<file path="config.mk">
export PLATFORM = ihp-sg13g2
export DESIGN_NAME = qam_slicer_stream
export DESIGN_NICKNAME = d
export VERILOG_FILES = /design/src/rtl/qam_pkg.sv /design/src/rtl/qam_axis_slice.sv /design/src/rtl/qam_slicer_stream.sv
export SDC_FILE = /design/constraint.sdc
export NUM_CORES = 1
export LEC_CHECK = 0
export ABC_AREA = 1
export BUFFER_PORTS_ARGS = -buffer_cell sg13g2_buf_1
export CORE_ASPECT_RATIO = 0.6
export CORE_MARGIN = 20
export CORE_UTILIZATION = 55
export DETAILED_ROUTE_END_ITERATION = 16
export GPL_ROUTABILITY_DRIVEN = 0
export HOLD_SLACK_MARGIN = 0.03
export PLACE_DENSITY = 0.86
export SLEW_MARGIN = 30
export SYNTH_ARGS = -nofsm -noshare
export SYNTH_HDL_FRONTEND = slang
export SYNTH_SLANG_ARGS = --single-unit
export TNS_END_PERCENT = 100
</file>
<file path="constraint.sdc">
create_clock -name clk -period 3.3 [get_ports clk]
set_clock_uncertainty 0.05 [all_clocks]
set_input_delay 0.165 -clock clk [delete_from_list [all_inputs] [get_ports clk]]
set_output_delay 0.165 -clock clk [all_outputs]
set_load 0.05 [all_outputs]
</file>
<file path="src/rtl/qam_pkg.sv">
// Shared constants and index helpers for the QAM slicer stream.
package qam_pkg;

    localparam int unsigned DIN_W_DEF = 16;
    localparam int unsigned K_DEF     = 3;
    // Widest per-axis index the helpers below accept.
    localparam int unsigned MAX_K     = 16;

    // Binary-reflected Gray encode; zero-extended inputs give zero-extended results.
    function automatic logic [MAX_K-1:0] gray_enc(input logic [MAX_K-1:0] b);
        return b ^ (b >> 1);
    endfunction

    // Two's complement field -> offset binary by flipping the field MSB (bit k-1).
    function automatic logic [MAX_K-1:0] offset_bin(input logic [MAX_K-1:0] idx,
                                                    input int unsigned     k);
        return idx ^ (MAX_K'(1) << (k - 1));
    endfunction

endpackage

</file>
<file path="src/rtl/qam_axis_slice.sv">
// One axis: optional round, positive saturation and K-bit offset-binary index.
module qam_axis_slice
    import qam_pkg::*;
#(
    parameter int unsigned DIN_W = DIN_W_DEF,
    parameter int unsigned K     = K_DEF
) (
    input  logic [DIN_W-1:0] sample_i,
    input  logic             round_i,
    output logic [K-1:0]     idx_o,
    output logic             sat_o
);

    // Half an output LSB, added when rounding to nearest.
    localparam logic [DIN_W:0] RND_INC = (DIN_W + 1)'(1) << (DIN_W - K - 1);

    logic [DIN_W:0] sum;
    logic [K-1:0]   raw;

    // Sign-extended add; overflow can only be positive, seen as sign 0 with bit DIN_W-1 set.
    always_comb begin
        sum   = {sample_i[DIN_W-1], sample_i} + (round_i ? RND_INC : '0);
        sat_o = ~sum[DIN_W] & sum[DIN_W-1];
        raw   = sat_o ? ({K{1'b1}} >> 1) : sum[DIN_W-1 -: K];
        idx_o = K'(offset_bin(MAX_K'(raw), K));
    end

endmodule

</file>
<file path="src/rtl/qam_slicer_stream.sv">
// Streaming I/Q slicer: slice (stage 1) -> Gray map (stage 2), valid/ready with stats.
module qam_slicer_stream
    import qam_pkg::*;
#(
    parameter int unsigned DIN_W = DIN_W_DEF,
    parameter int unsigned K     = K_DEF,
    parameter int unsigned CNT_W = 32
) (
    input  logic             clk,
    input  logic             rst,
    input  logic             in_valid,
    output logic             in_ready,
    input  logic [DIN_W-1:0] in_i,
    input  logic [DIN_W-1:0] in_q,
    input  logic             in_round,
    input  logic             in_gray,
    output logic             out_valid,
    input  logic             out_ready,
    output logic [2*K-1:0]   out_symbol,
    output logic             out_sat,
    input  logic             clr_stats,
    output logic [CNT_W-1:0] sym_count,
    output logic [CNT_W-1:0] sat_count
);

    logic           adv1, adv2;
    logic [K-1:0]   idx_i, idx_q;
    logic           sat_i, sat_q;

    logic           s1_valid_q;
    logic [K-1:0]   s1_idx_i_q, s1_idx_q_q;
    logic           s1_sat_q, s1_gray_q;

    logic           out_valid_q, out_sat_q;
    logic [2*K-1:0] out_sym_q, out_sym_d;

    logic [CNT_W-1:0] sym_cnt_q, sym_cnt_d, sat_cnt_q, sat_cnt_d;

    qam_axis_slice #(.DIN_W(DIN_W), .K(K)) u_slice_i (
        .sample_i (in_i),
        .round_i  (in_round),
        .idx_o    (idx_i),
        .sat_o    (sat_i)
    );

    qam_axis_slice #(.DIN_W(DIN_W), .K(K)) u_slice_q (
        .sample_i (in_q),
        .round_i  (in_round),
        .idx_o    (idx_q),
        .sat_o    (sat_q)
    );

    // Pipeline advance conditions; in_ready is the only comb path (from out_ready).
    always_comb begin
        adv2     = ~out_valid_q | out_ready;
        adv1     = ~s1_valid_q | adv2;
        in_ready = adv1;
    end

    // Stage 1: capture sliced indices, combined sat flag and per-beat Gray mode.
    always_ff @(posedge clk or posedge rst) begin
        if (rst) begin
            s1_valid_q <= 1'b0;
            s1_idx_i_q <= '0;
            s1_idx_q_q <= '0;
            s1_sat_q   <= 1'b0;
            s1_gray_q  <= 1'b0;
        end else if (adv1) begin
            s1_valid_q <= in_valid;
            if (in_valid) begin
                s1_idx_i_q <= idx_i;
                s1_idx_q_q <= idx_q;
                s1_sat_q   <= sat_i | sat_q;
                s1_gray_q  <= in_gray;
            end
        end
    end

    // Stage 2 mapping: optional Gray encode on each axis, then pack {I, Q}.
    always_comb begin
        out_sym_d = {s1_idx_i_q, s1_idx_q_q};
        if (s1_gray_q) begin
            out_sym_d = {K'(gray_enc(MAX_K'(s1_idx_i_q))), K'(gray_enc(MAX_K'(s1_idx_q_q)))};
        end
    end

    // Stage 2 register; holds symbol and sat stable while stalled.
    always_ff @(posedge clk or posedge rst) begin
        if (rst) begin
            out_valid_q <= 1'b0;
            out_sym_q   <= '0;
            out_sat_q   <= 1'b0;
        end else if (adv2) begin
            out_valid_q <= s1_valid_q;
            if (s1_valid_q) begin
                out_sym_q <= out_sym_d;
                out_sat_q <= s1_sat_q;
            end
        end
    end

    // Statistics next state: clear wins over a same-cycle increment.
    always_comb begin
        sym_cnt_d = sym_cnt_q;
        sat_cnt_d = sat_cnt_q;
        if (clr_stats) begin
            sym_cnt_d = '0;
            sat_cnt_d = '0;
        end else if (out_valid_q && out_ready) begin
            sym_cnt_d = sym_cnt_q + CNT_W'(1);
            if (out_sat_q) begin
                sat_cnt_d = sat_cnt_q + CNT_W'(1);
            end
        end
    end

    // Statistics registers.
    always_ff @(posedge clk or posedge rst) begin
        if (rst) begin
            sym_cnt_q <= '0;
            sat_cnt_q <= '0;
        end else begin
            sym_cnt_q <= sym_cnt_d;
            sat_cnt_q <= sat_cnt_d;
        end
    end

    assign out_valid  = out_valid_q;
    assign out_symbol = out_sym_q;
    assign out_sat    = out_sat_q;
    assign sym_count  = sym_cnt_q;
    assign sat_count  = sat_cnt_q;

endmodule

</file>
Word level (Yosys, flattened, before mapping)
Cells that the tools add are included.
{ "word_totals": {"reg_bits": 81, "inputBits": 39, "out_inout_bits": 73, "wordCells": 42} }
{ "op_classes": {"n_addsub": 4, "muxes": 9, "bitwise": 13, "n_reduce_logical": 6} }
{ "op_table": {"columns": ["op", "count"], "rows": [
  ["$mux W32", 5],
  ["$add A32 B1 Y32 const B", 2],
  ["$add A17 B17 Y17", 2],
  ["$mux W13", 1],
  ["$mux W3", 2],
  ["$mux W6", 1],
  ["$not A1 Y1", 6],
  ["$reduce_and A2 Y1", 3],
  ["$xor A3 B2 Y3", 2],
  ["$reduce_bool A2 Y1", 2],
  ["$or A1 B1 Y1", 3],
  ["$and A1 B1 Y1", 2],
  ["$logic_and A1 B1 Y1", 1]
]} }

Depth between registers and ports, before layout
Gate-level depths: netlist of the first run.
{ "logic_depth": {"depth_word": 6, "ltp_mapped": 12, "ltp_nobuf": 12} }

Hierarchy
Synthesis of the first run repeated with hierarchy kept, for this count alone.
{ "hier_totals": {"hier_cells": 468, "area_unflattened_um2": 7185.0} }
{ "by_module_without_submodules": {"columns": ["mod", "instances", "cells_per_inst", "area_per_inst_um2", "seq_area_each_um2"], "rows": [
  ["qam_slicer_stream", 1, 438, 6963.7, 3968.1],
  ["qam_axis_slice", 2, 15, 110.7, 0.0]
]} }

Worst setup path before layout of the first run
No wires, ideal clock.
{ "synth_timing": {"path_type": "reg-to-reg", "start": "reg out_valid_q (netlist: out_valid)", "end": "reg sym_cnt_q[31] (netlist: sym_count[31])", "setup_time_ps": 120, "arrival_time_ps": 1340, "t_required_ps": 3130, "setup_slack_ps": 1790, "path_stages_with_launch": 10, "n_path_buf": 0, "synth_period_minus_slack_ps": 1510, "path_cell_list": "dfrbpq_1 nand2_2 inv_4 nand4_1 nor2_2 nand3_1 nor3_2 nand3_1 nand2_1 nor2_1"} }
{ "synth_via": {"elab_chain_cells": 2} }
{ "synth_rtl": {"columns": ["item", "line_no", "rtl"], "rows": [
  ["start: declaration", "qam_slicer_stream.sv:34", "logic out_valid_q, out_sat_q;"],
  ["start signal: assignment", "qam_slicer_stream.sv:94", "out_valid_q <= s1_valid_q;"],
  ["$logic_and A1 B1 Y1", "qam_slicer_stream.sv:109", "end else if (out_valid_q && out_ready) begin"],
  ["$reduce_bool A2 Y1 (no line)", null, null],
  ["end signal: assignment", "qam_slicer_stream.sv:123", "sym_cnt_q <= sym_cnt_d;"],
  ["end: declaration", "qam_slicer_stream.sv:37", "logic [CNT_W-1:0] sym_cnt_q, sym_cnt_d, sat_cnt_q, sat_cnt_d;"]
]} }
Every way passes these cells.
A chain may end at the register's enable or synchronous reset.

Worst setup path after layout of the first run
{ "layout_timing": {"start": "reg sat_cnt_q[12] (netlist: sat_count[12])", "end": "reg sat_cnt_q[31] (netlist: sat_count[31])"} }
{ "layout_via": {"elab_chain_cells": 4} }
{ "layout_rtl": {"columns": ["item", "line_no", "rtl"], "rows": [
  ["start: declaration", "qam_slicer_stream.sv:37", null],
  ["start signal: assignment", "qam_slicer_stream.sv:124", "sat_cnt_q <= sat_cnt_d;"],
  ["$add A32 B1 Y32", "qam_slicer_stream.sv:112", "sat_cnt_d = sat_cnt_q + CNT_W'(1);"],
  ["$mux W32", "qam_slicer_stream.sv:111", "if (out_sat_q) begin"],
  ["$mux W32", "qam_slicer_stream.sv:109", null],
  ["$mux W32", "qam_slicer_stream.sv:106", "if (clr_stats) begin"]
]} }
Every way passes these cells. The select of a mux whose other input is x is not followed.

==> results.cfg, run 1 <==
[place]
place_hpwl_mm = 11.2
dpl.cell_count = 549
io_buffer_count = 87

[critical_path]
rr_worst_depth = 9
cp-start-kind = register
crit_slowest_cell = nand4_1
cp.arrival_ns = 1.82
reg2reg_slack_ns = 1.60
worst-path-buf-inv = 0
cp-startpoint = sat_count[12]
crit_path_max_fanout = 5
end_kind = register
cp.required_ns = 3.42
slowest_delay_ns = 0.27
cp_top_family = simple AND/OR/NAND/NOR gates
crit_path_cell_trace = nand2_1, nor2_1, nand3_1, nor3_2, nand4_1, nor3_2, nand2_1, nand2b_1, nor2b_1
reg2reg_from = sat_count[12]
crit_type = reg -> reg
r2r-end = sat_count[31]

[clocking]
clkLatencyLatePin_ns = 0.29
root_buffer = buf_8
clkTransAtPathRegs_ns = 0.03
clk_path_buf_depth = 2
cts_made_buffers = 17
clock_sinks = 81
ctsHtreeMaxLevel = 4
cts_resized = 0
cts_tree = done

[timing]
relSlewSlack_pct = 85.8
rsz0062_at_grt = false
tns_ns = 0
hold_viol = 0
drv_fanout = 1
drv_slew = 0
timing.fmax_mhz = 588
min_period_ns = 1.70
setup_viol = 0
timing.final.crit_share_pct = 51.5
worst_pin_slew_ns = 0.356

[cells_and_area]
fin_cells = 583
final_util_pct = 71.0
fin_nets = 609
final_layout_size_suffix_gt1_share_pct = 5.66
diodes = 0
syn2layout_area_growth_pct = 22.7

[routing]
drtAntennaViolNets = 0
routed_via_density = 5.86
drtPass1Iterations = 5
initialDrtViolationCount = 196
wirelength_mm = 14.2
wl_per_cell_microns = 24.4
vias = 3414
drc_errors = 0

[global_routing]
grt_max_degree = 17
grt.overflow.total = 0
grt_pass1_wl_mm = 22.4
gr-usage-all-layers_pct = 8.39
grt_pass1_vias = 3437
antenna_found_initial = 0

[min_path]
holdCritPathClass = in -> reg
min_to = s1_idx_q_q[2]
hold_depth = 3
hold_start = in_q[15]

[yosys]
synth_comb_area_leader = simple AND/OR/NAND/NOR gates
synth_xor_xnor_area_share_pct = 1.04
yosysMostFrequentCell = dfrbpq_1
seq_area_frac_synth_pct = 56.7
synth_top_area_cell = dfrbpq_1
synthTopCellsByCount = dfrbpq_1, nand2_1, nor2_1
yosysTopAreaCellShare_pct = 56.7
avgSynthCellArea_sq_um = 15.6
yosys.area_share.simple_pct = 28.0
ys.flop_type = dfrbpq_1
yosysWarnings = 1
yosys-mux-area-fraction_pct = 0.259
synth_compound_area_share_pct = 8.55
synth_nets = 487
ys_seq_elements = 81
syn_area_sq_um = 7000
synthDistinctLibCells = 28
syn-instance-count = 448
synth_area_leaders = dfrbpq_1, nand2_1, nor2_1

[run_status]
status = complete, but fails checks
violations = max-fanout violations

[power]
power_leakage_nw = 271
peakVddDrop_mv = 6.79
power_density_nw_per_um2 = 303

[die]
die_x_microns = 186
ios = 112
die-area_sq_um = 23700
rows = 22
dieHeight_microns = 127
initial_core_util_pct = 57.9
core_area_sq_um = 12100
nWellTaps = 0

[job]
drv_cap = 0
-- timing repair --
action                    CTS  global route
hold endpoints to repair    2             0
setup buffers               0             0
hold buffers                2             0
-- per-layer routing --
metal | up-vias | routed length, microns | global-route usage [%]
Metal1 | 1784 | - | -
Metal4 | 3 | 462 | 0.136
Metal3 | 99 | 6340 | 13.0
Metal2 | 1528 | 7410 | 21.5
Metal5 | - | 14 | 0
-- registers in the layout, indices dropped and copies added (netlist names) --
signal / flops
sat_count: 32
sym_count: 32
out_symbol: 6
s1_idx_i_q: 3
s1_idx_q_q: 3
out_sat: 1
out_valid: 1
s1_gray_q: 1
s1_sat_q: 1
s1_valid_q: 1
-- through the flow --
step | hold slack, ns | total power [W] | cell area [sq um] | setup slack [ns]
floorplan | 0.224 | 0.00151 | 7000 | 1.47
global placement | 0.226 | 0.00155 | 7730 | 1.71
detailed placement | 0.234 | 0.00155 | 7730 | 1.58
CTS | 0.0624 | 0.00262 | 8590 | 1.60
global route | 0.0708 | 0.00267 | 8590 | 1.44
finish | 0.0753 | 0.00260 | 8590 | 1.60
-- placed cells by master, fill, tap and decap left out --
master           n
buf_8            1
a22oi_1          5
and2_1           8
and3_1           3
nor2b_1         14
nor2b_2          2
dlygate4sd3_1    2
inv_2            1
nand2_1         63
nand3_1         15
nor3_2           5
nor3_1          40
a21o_1           1
inv_1           70
mux2_1           1
nand4_1          7
nand3b_1         1
inv_4            1
nor2_1          61
or2_1            1
nor2_2           3
nand2b_1         5
buf_16          16
a21oi_1         30
o21ai_1         27
xnor2_1          5
nand2_2          4
dfrbpq_1        81
a221oi_1         1
buf_1          109
-- how the worst max path moves through the flow --
stage                     to  slack, ns  cells past startpoint
2_1_floorplan        out_sat       1.47                      1
3_3_place_gp   sym_count[31]       1.71                     10
3_5_place_dp   sym_count[18]       1.58                     10
4_1_cts        sym_count[18]       1.60                      9
5_1_grt        sym_count[18]       1.44                      9
6_report       sat_count[31]       1.60                      9
-- area by class of cell --
class                      instances  area [sq um]
clock buffer                      17           749
clock inverter                    15          81.6
fill                             558          3500
inverter                          57           318
multi-input combinational        302          2650
sequential                        81          3970
timing repair buffer             111           824
-- logic make-up (layout without fill, tap and decap cells) --
group,after synthesis,count (layout)
AND/OR/NAND/NOR,232,232
flip-flops,81,81
buffers and inverters,65,200
AO/OA/AOI/OAI,64,64
XOR/XNOR,5,5
multiplexers,1,1
-- report_power, final --
part           total, W  switching [W]  internal [W]
combinational  0.000149       0.000110     0.0000392
clock           0.00106       0.000325      0.000738
sequential      0.00139      0.0000164       0.00138
total           0.00260       0.000451       0.00215
-- worst register-to-register path, stage delays in order, from the launching register on --
cell      delay, ns
dfrbpq_1       0.24
nand2_1        0.13
nor2_1         0.09
nand3_1        0.15
nor3_2         0.18
nand4_1        0.27
nor3_2         0.18
nand2_1        0.11
nand2b_1       0.06
nor2b_1        0.10
Power figures use the tool's default switching activity.
==> run 2: changes to the inputs <==
--- a/config.mk
+++ b/config.mk
@@ -9,11 +9,11 @@
 export BUFFER_PORTS_ARGS = -buffer_cell sg13g2_buf_1
 export CORE_ASPECT_RATIO = 0.6
 export CORE_MARGIN = 20
-export CORE_UTILIZATION = 55
+export CORE_UTILIZATION = 53
 export DETAILED_ROUTE_END_ITERATION = 16
 export GPL_ROUTABILITY_DRIVEN = 0
 export HOLD_SLACK_MARGIN = 0.03
-export PLACE_DENSITY = 0.86
+export PLACE_DENSITY = 0.83
 export SLEW_MARGIN = 30
 export SYNTH_ARGS = -nofsm -noshare
 export SYNTH_HDL_FRONTEND = slang
==> constraint.sdc (replaced) <==
create_clock -name clk -period 1.7 [get_ports clk]
set_clock_uncertainty 0.05 [all_clocks]
set_input_delay 0.085 -clock clk [delete_from_list [all_inputs] [get_ports clk]]
set_output_delay 0.085 -clock clk [all_outputs]
set_load 0.05 [all_outputs]
==> run 2 against run 1 <==
  * The flow still finishes with violations (max-fanout violations)
  * Fmax increased by 10%
  * Register-to-register slack got worse by 1.4 ns
  * Combinational power increased by 110%
  * Flip-flop and latch count unchanged
  * Sequential power increased by 94%
  * Sequential share of layout area decreased by 1.2 points
  * Critical path depth increased by 1
==> results.cfg, run 2 (synthesis gave the netlist of run 1 again) <==
[run_status]
status = complete, but fails checks
violations = max-fanout violations

[cells_and_area]
final_layout_size_suffix_gt1_share_pct = 5.79
final_cell_mix = buf_1, dfrbpq_1, inv_1
final_common_cell = buf_1
fillers = 561
fin_cells = 604
fin_nets = 630
diodes = 0
register_area_sq_um = 3970
syn2layout_area_growth_pct = 26.0
multi_input_area_sq_um = 2650

[routing]
top_layer = Metal4
drtAntennaViolNets = 0
wl_metal4_microns = 634
drc_errors = 0
initialDrtViolationCount = 189
wirelength_mm = 14.4
wl_per_cell_microns = 23.9
vias = 3543
drtPass1Iterations = 4
wl_metal3_mm = 6.58
wl_metal2_mm = 7.21
routed_via_density = 5.87

[critical_path]
end_kind = register
cp.arrival_ns = 1.67
crit_type = reg -> reg
slowest_delay_ns = 0.23
cp-endpoint = sat_count[28]
crit_top_cell = nand2_1
crit_path_cell_trace = nand2_1, nor3_2, nand2_1, nor3_2, nand2_1, nor2_1, nand2_1, nor2_1, nand2_1, a22oi_1
cp-start-kind = register
cp_top_family = simple AND/OR/NAND/NOR gates
crit_cells = 10
reg2reg_from = sat_count[2]
cp.required_ns = 1.82
reg2reg_slack_ns = 0.16
crit_slowest_cell = dfrbpq_1
cp-startpoint = sat_count[2]
r2r-end = sat_count[28]
worst-path-buf-inv = 0
crit_path_max_fanout = 6
rr_worst_depth = 10

[place]
io_buffer_count = 87
place_hpwl_mm = 11.2
dpl.cell_count = 561

[timing]
tns_ns = 0
timing.fmax_mhz = 648
min_period_ns = 1.54
drv_fanout = 1
hold_viol = 0
worst_pin_slew_ns = 0.257
relSlewSlack_pct = 89.8
rsz0062_at_grt = false
setup_viol = 0
drv_slew = 0
timing.final.crit_share_pct = 90.8

[die]
dieHeight_microns = 129
rows = 22
ios = 112
nWellTaps = 0
die-area_sq_um = 24300
core_area_sq_um = 12300
die_x_microns = 188
initial_core_util_pct = 57.0

[global_routing]
grt.overflow.total = 0
grt_pass1_wl_mm = 22.7
grt_pass1_vias = 3497
gr-usage-all-layers_pct = 8.20
grt_max_degree = 17
antenna_found_initial = 0

[clocking]
ctsHtreeMaxLevel = 4
clkLatencyLatePin_ns = 0.30
clock_sinks = 81
cts_made_buffers = 17
clk_path_buf_depth = 2
clkTransAtPathRegs_ns = 0.03
cts_tree = done
root_buffer = buf_8
cts_resized = 0

[power]
power_leakage_nw = 273
comb_power_share_pct = 6.0
power.internal_w = 0.00419
clockPowerShare_pct = 40.9
sw_frac_of_total_pct = 17.5
seq_power_share_pct = 53.1
p_sw_w = 0.000891
p_total_w = 0.00508
peakVddDrop_mv = 9.78
power_density_nw_per_um2 = 576

[min_path]
holdCritPathClass = in -> reg

[job]
drv_cap = 0
run 2: cell types whose count changed in the layout (fill, tap and decap cells not counted):
cell | before | now
inv_1 | 70 | 69
dlygate4sd3_1 | 2 | 10
inv_2 | 1 | 2
buf_4 | 0 | 1
buf_1 | 109 | 121
run 2: cell type report:
| class | count | share of cell area [%] |
|---|---|---|
| Sequential cell | 81 | 45.0 |
| Multi-Input combinational cell | 302 | 30.1 |
| Timing Repair Buffer | 132 | 12.0 |
| Clock buffer | 17 | 8.49 |
| Inverter | 57 | 3.62 |
| Clock inverter | 15 | 0.925 |
run 2: routing by layer:
layer,track usage [%],up-vias
Metal5,0,-
Metal4,0.213,0
Metal3,13.0,117
Metal2,20.8,1597
Metal1,-,1829
run 2: how the worst min path moves through the flow:
| stage | cells after the start | slack (ns) | start | endpoint |
|---|---|---|---|---|
| 2_1_floorplan | 2 | 0.14 | in_valid | s1_valid_q |
| 3_3_place_gp | 3 | 0.21 | in_valid | s1_valid_q |
| 3_5_place_dp | 3 | 0.21 | in_valid | s1_valid_q |
| 4_1_cts | 4 | 0.03 | in_q[12] | s1_idx_q_q[0] |
| 5_1_grt | 4 | 0.04 | in_q[12] | s1_idx_q_q[0] |
| 6_report | 4 | 0.04 | in_q[12] | s1_idx_q_q[0] |
run 2: tightest hold or removal path, delay by kind of cell:
family	cells	cell delay [ns]
buffers and inverters	1	0.05
xor gates and xnor gates	1	0.09
AOI/OAI and AO/OA	1	0.06
and+or+nand+nor	1	0.05
run 2: per-stage QoR:
stage | util [%] | area, sq um | hold slack (ns) | setup WS (ns)
after floorplan | - | 7010 | 0.144 | 0.190
after global placement | 63.6 | 7820 | 0.207 | 0.263
after detailed placement | 63.6 | 7820 | 0.215 | 0.137
after CTS | 71.7 | 8810 | 0.0347 | 0.104
after global routing | 71.8 | 8830 | 0.0402 | 0.0201
final | 71.8 | 8830 | 0.0401 | 0.156
run 2: repair_timing:
item | 4_1_cts | 5_1_grt
hold buffers | 10 | 0
setup buffers | 0 | 1
setup endpoints to repair | 0 | 1
hold endpoints to repair | 17 | 0
run 2: power groups by stage:
| stage | combinational (W) | sequential (W) | clock, W |
|---|---|---|---|
| after global placement | 0.000286 | 0.00272 | 0 |
| after detailed placement | 0.000293 | 0.00272 | 0 |
| after floorplan | 0.000125 | 0.00280 | 0 |
| after global routing | 0.000336 | 0.00271 | 0.00218 |
| final | 0.000307 | 0.00270 | 0.00208 |
| after CTS | 0.000309 | 0.00270 | 0.00210 |
==> run 3: changes to the inputs <==
==> constraint.sdc (replaced) <==
create_clock -name clk -period 1.7 [get_ports clk]
set_clock_uncertainty 0.05 [all_clocks]
set_input_delay 0.34 -clock clk [delete_from_list [all_inputs] [get_ports clk]]
set_output_delay 0.34 -clock clk [all_outputs]
set_load 0.05 [all_outputs]
==> run 3 against run 2 <==
  * The run still ends with max-fanout violations unresolved
  * Flip-flop and latch count did not move
  * Setup slack lost 0.0053 ns
  * Via count decreased by 2.9%
  * Hold slack better by 0.13 ns
  * Fmax decreased by 0.34%
  * Critical path type unchanged
==> results.cfg, run 3 (synthesis gave the netlist of run 1 again) <==
[run_status]
status = complete, but fails checks
violations = max-fanout violations

[timing]
drv_fanout = 1
min_period_ns = 1.55
rsz0062_at_grt = false
relSlewSlack_pct = 89.9
setup_viol = 0
worst_pin_slew_ns = 0.252
drv_slew = 0
fin_ws_ns = 0.150
timing.fmax_mhz = 645
timing.final.crit_share_pct = 91.2
tns_ns = 0
hold_viol = 0

[global_routing]
gr-usage-all-layers_pct = 7.99
grt_pass1_wl_mm = 22.2
antenna_found_initial = 0
grt_pass1_vias = 3479
grt_max_degree = 17
grt.overflow.total = 0

[clocking]
clkTransAtPathRegs_ns = 0.03
clock_sinks = 81
cts_tree = done
cts_made_buffers = 17
clkLatencyLatePin_ns = 0.29
root_buffer = buf_8
ctsHtreeMaxLevel = 4
clk_path_buf_depth = 2

[die]
initial_core_util_pct = 57.0
nWellTaps = 0
die-area_sq_um = 24300
rows = 22
die_x_microns = 188
ios = 112
core_area_sq_um = 12300
dieHeight_microns = 129

[cells_and_area]
final_cell_mix = buf_1, dfrbpq_1, inv_1
stdcell_area_sq_um = 8670
final_common_cell = buf_1
syn2layout_area_growth_pct = 23.8
diodes = 0
fin_nets = 620
final_layout_size_suffix_gt1_share_pct = 6.57

[min_path]
holdCritPathClass = in -> reg
hold_depth = 3

[routing]
drc_errors = 0
wl_metal3_mm = 6.64
initialDrtViolationCount = 137
vias = 3441
wl_metal4_microns = 292
routed_via_density = 5.79
drtAntennaViolNets = 0
wirelength_mm = 14.0
wl_metal2_mm = 7.06
drtPass1Iterations = 4
wl_per_cell_microns = 23.6

[place]
dp_slack_ns = 0.0481
place_hpwl_mm = 11.1
place_area_sq_um = 7840
io_buffer_count = 87

[critical_path]
end_kind = register
cp-start-kind = register
crit_path_max_fanout = 6
cp.required_ns = 1.82
cp.arrival_ns = 1.67
rr_worst_depth = 10
crit_type = reg -> reg

[power]
power_density_nw_per_um2 = 582
comb_power_share_pct = 5.8
clockPowerShare_pct = 40.8
p_sw_w = 0.000866
power_leakage_nw = 278
seq_power_share_pct = 53.5
peakVddDrop_mv = 6.75
power.internal_w = 0.00418
sw_frac_of_total_pct = 17.2

[job]
drv_cap = 0
## run 3: cell count changes in the layout (fill, tap and decap cells not counted)
cell	change
dlygate4sd3_1	-10
nand2_1	-1
buf_2	+3
buf_1	-3
nand2_2	+1
## run 3: final cells by class
| cell class | instances | area [sq um] |
|---|---|---|
| fill | 576 | 3620 |
| sequential | 81 | 3970 |
| clock buffer | 17 | 749 |
| inverter | 57 | 319 |
| clock inverter | 15 | 81.6 |
| timing repair buffer | 122 | 898 |
| multi-input combinational | 302 | 2660 |
## run 3: layer usage
layer	share of wire, %	GRT usage (%)
Metal2	50	19.4
Metal3	47	13.3
Metal4	2.1	0.0387
Metal5	0	0
## run 3: critical path, stage by stage (launching register included)
cell and delay, ns:
dfrbpq_1 0.25, nand2_1 0.12, nor3_2 0.16, nand2_2 0.10, nor3_2 0.15, nand2_1 0.11
nor2_1 0.09, nand2_1 0.09, nor2_1 0.13, nand2_1 0.10, a22oi_1 0.08
## run 3: per-stage QoR
step	utilization (%)	hold slack, ns	instances	total power [W]
3_5_place_dp	63.8	0.230	562	0.00302
2_1_floorplan	-	0.226	448	0.00292
5_1_grt	70.5	0.180	594	0.00518
3_3_place_gp	63.8	0.225	562	0.00301
6_report	70.5	0.174	594	0.00505
4_1_cts	70.5	0.163	594	0.00508
## run 3: timing repair
| action | CTS | global route |
|---|---|---|
| setup buffers | 0 | 0 |
| hold buffers | 0 | 0 |
| resized for setup | 0 | 1 |
| endpoints found under the setup margin | 0 | 1 |
## run 3: path summary, 6_finish.rpt
check / slack (ns) / from / to
min reg2reg: 0.24 / out_symbol[3] / out_symbol[3]
max in group asynchronous: 0.86 / rst / out_symbol[4]
min: 0.17 / in_valid / s1_valid_q
max reg2reg: 0.15 / sat_count[2] / sat_count[28]
min in group asynchronous: 0.28 / rst / sym_count[23]
max: 0.15 / sat_count[2] / sat_count[28]
## run 3: power groups by stage
| stage | clock [W] | combinational [W] | sequential [W] |
|---|---|---|---|
| 6_report | 0.00206 | 0.000292 | 0.00270 |
| 5_1_grt | 0.00215 | 0.000322 | 0.00270 |
| 4_1_cts | 0.00208 | 0.000296 | 0.00270 |
| 3_5_place_dp | 0 | 0.000295 | 0.00272 |
| 3_3_place_gp | 0 | 0.000290 | 0.00272 |
| 2_1_floorplan | 0 | 0.000125 | 0.00280 |
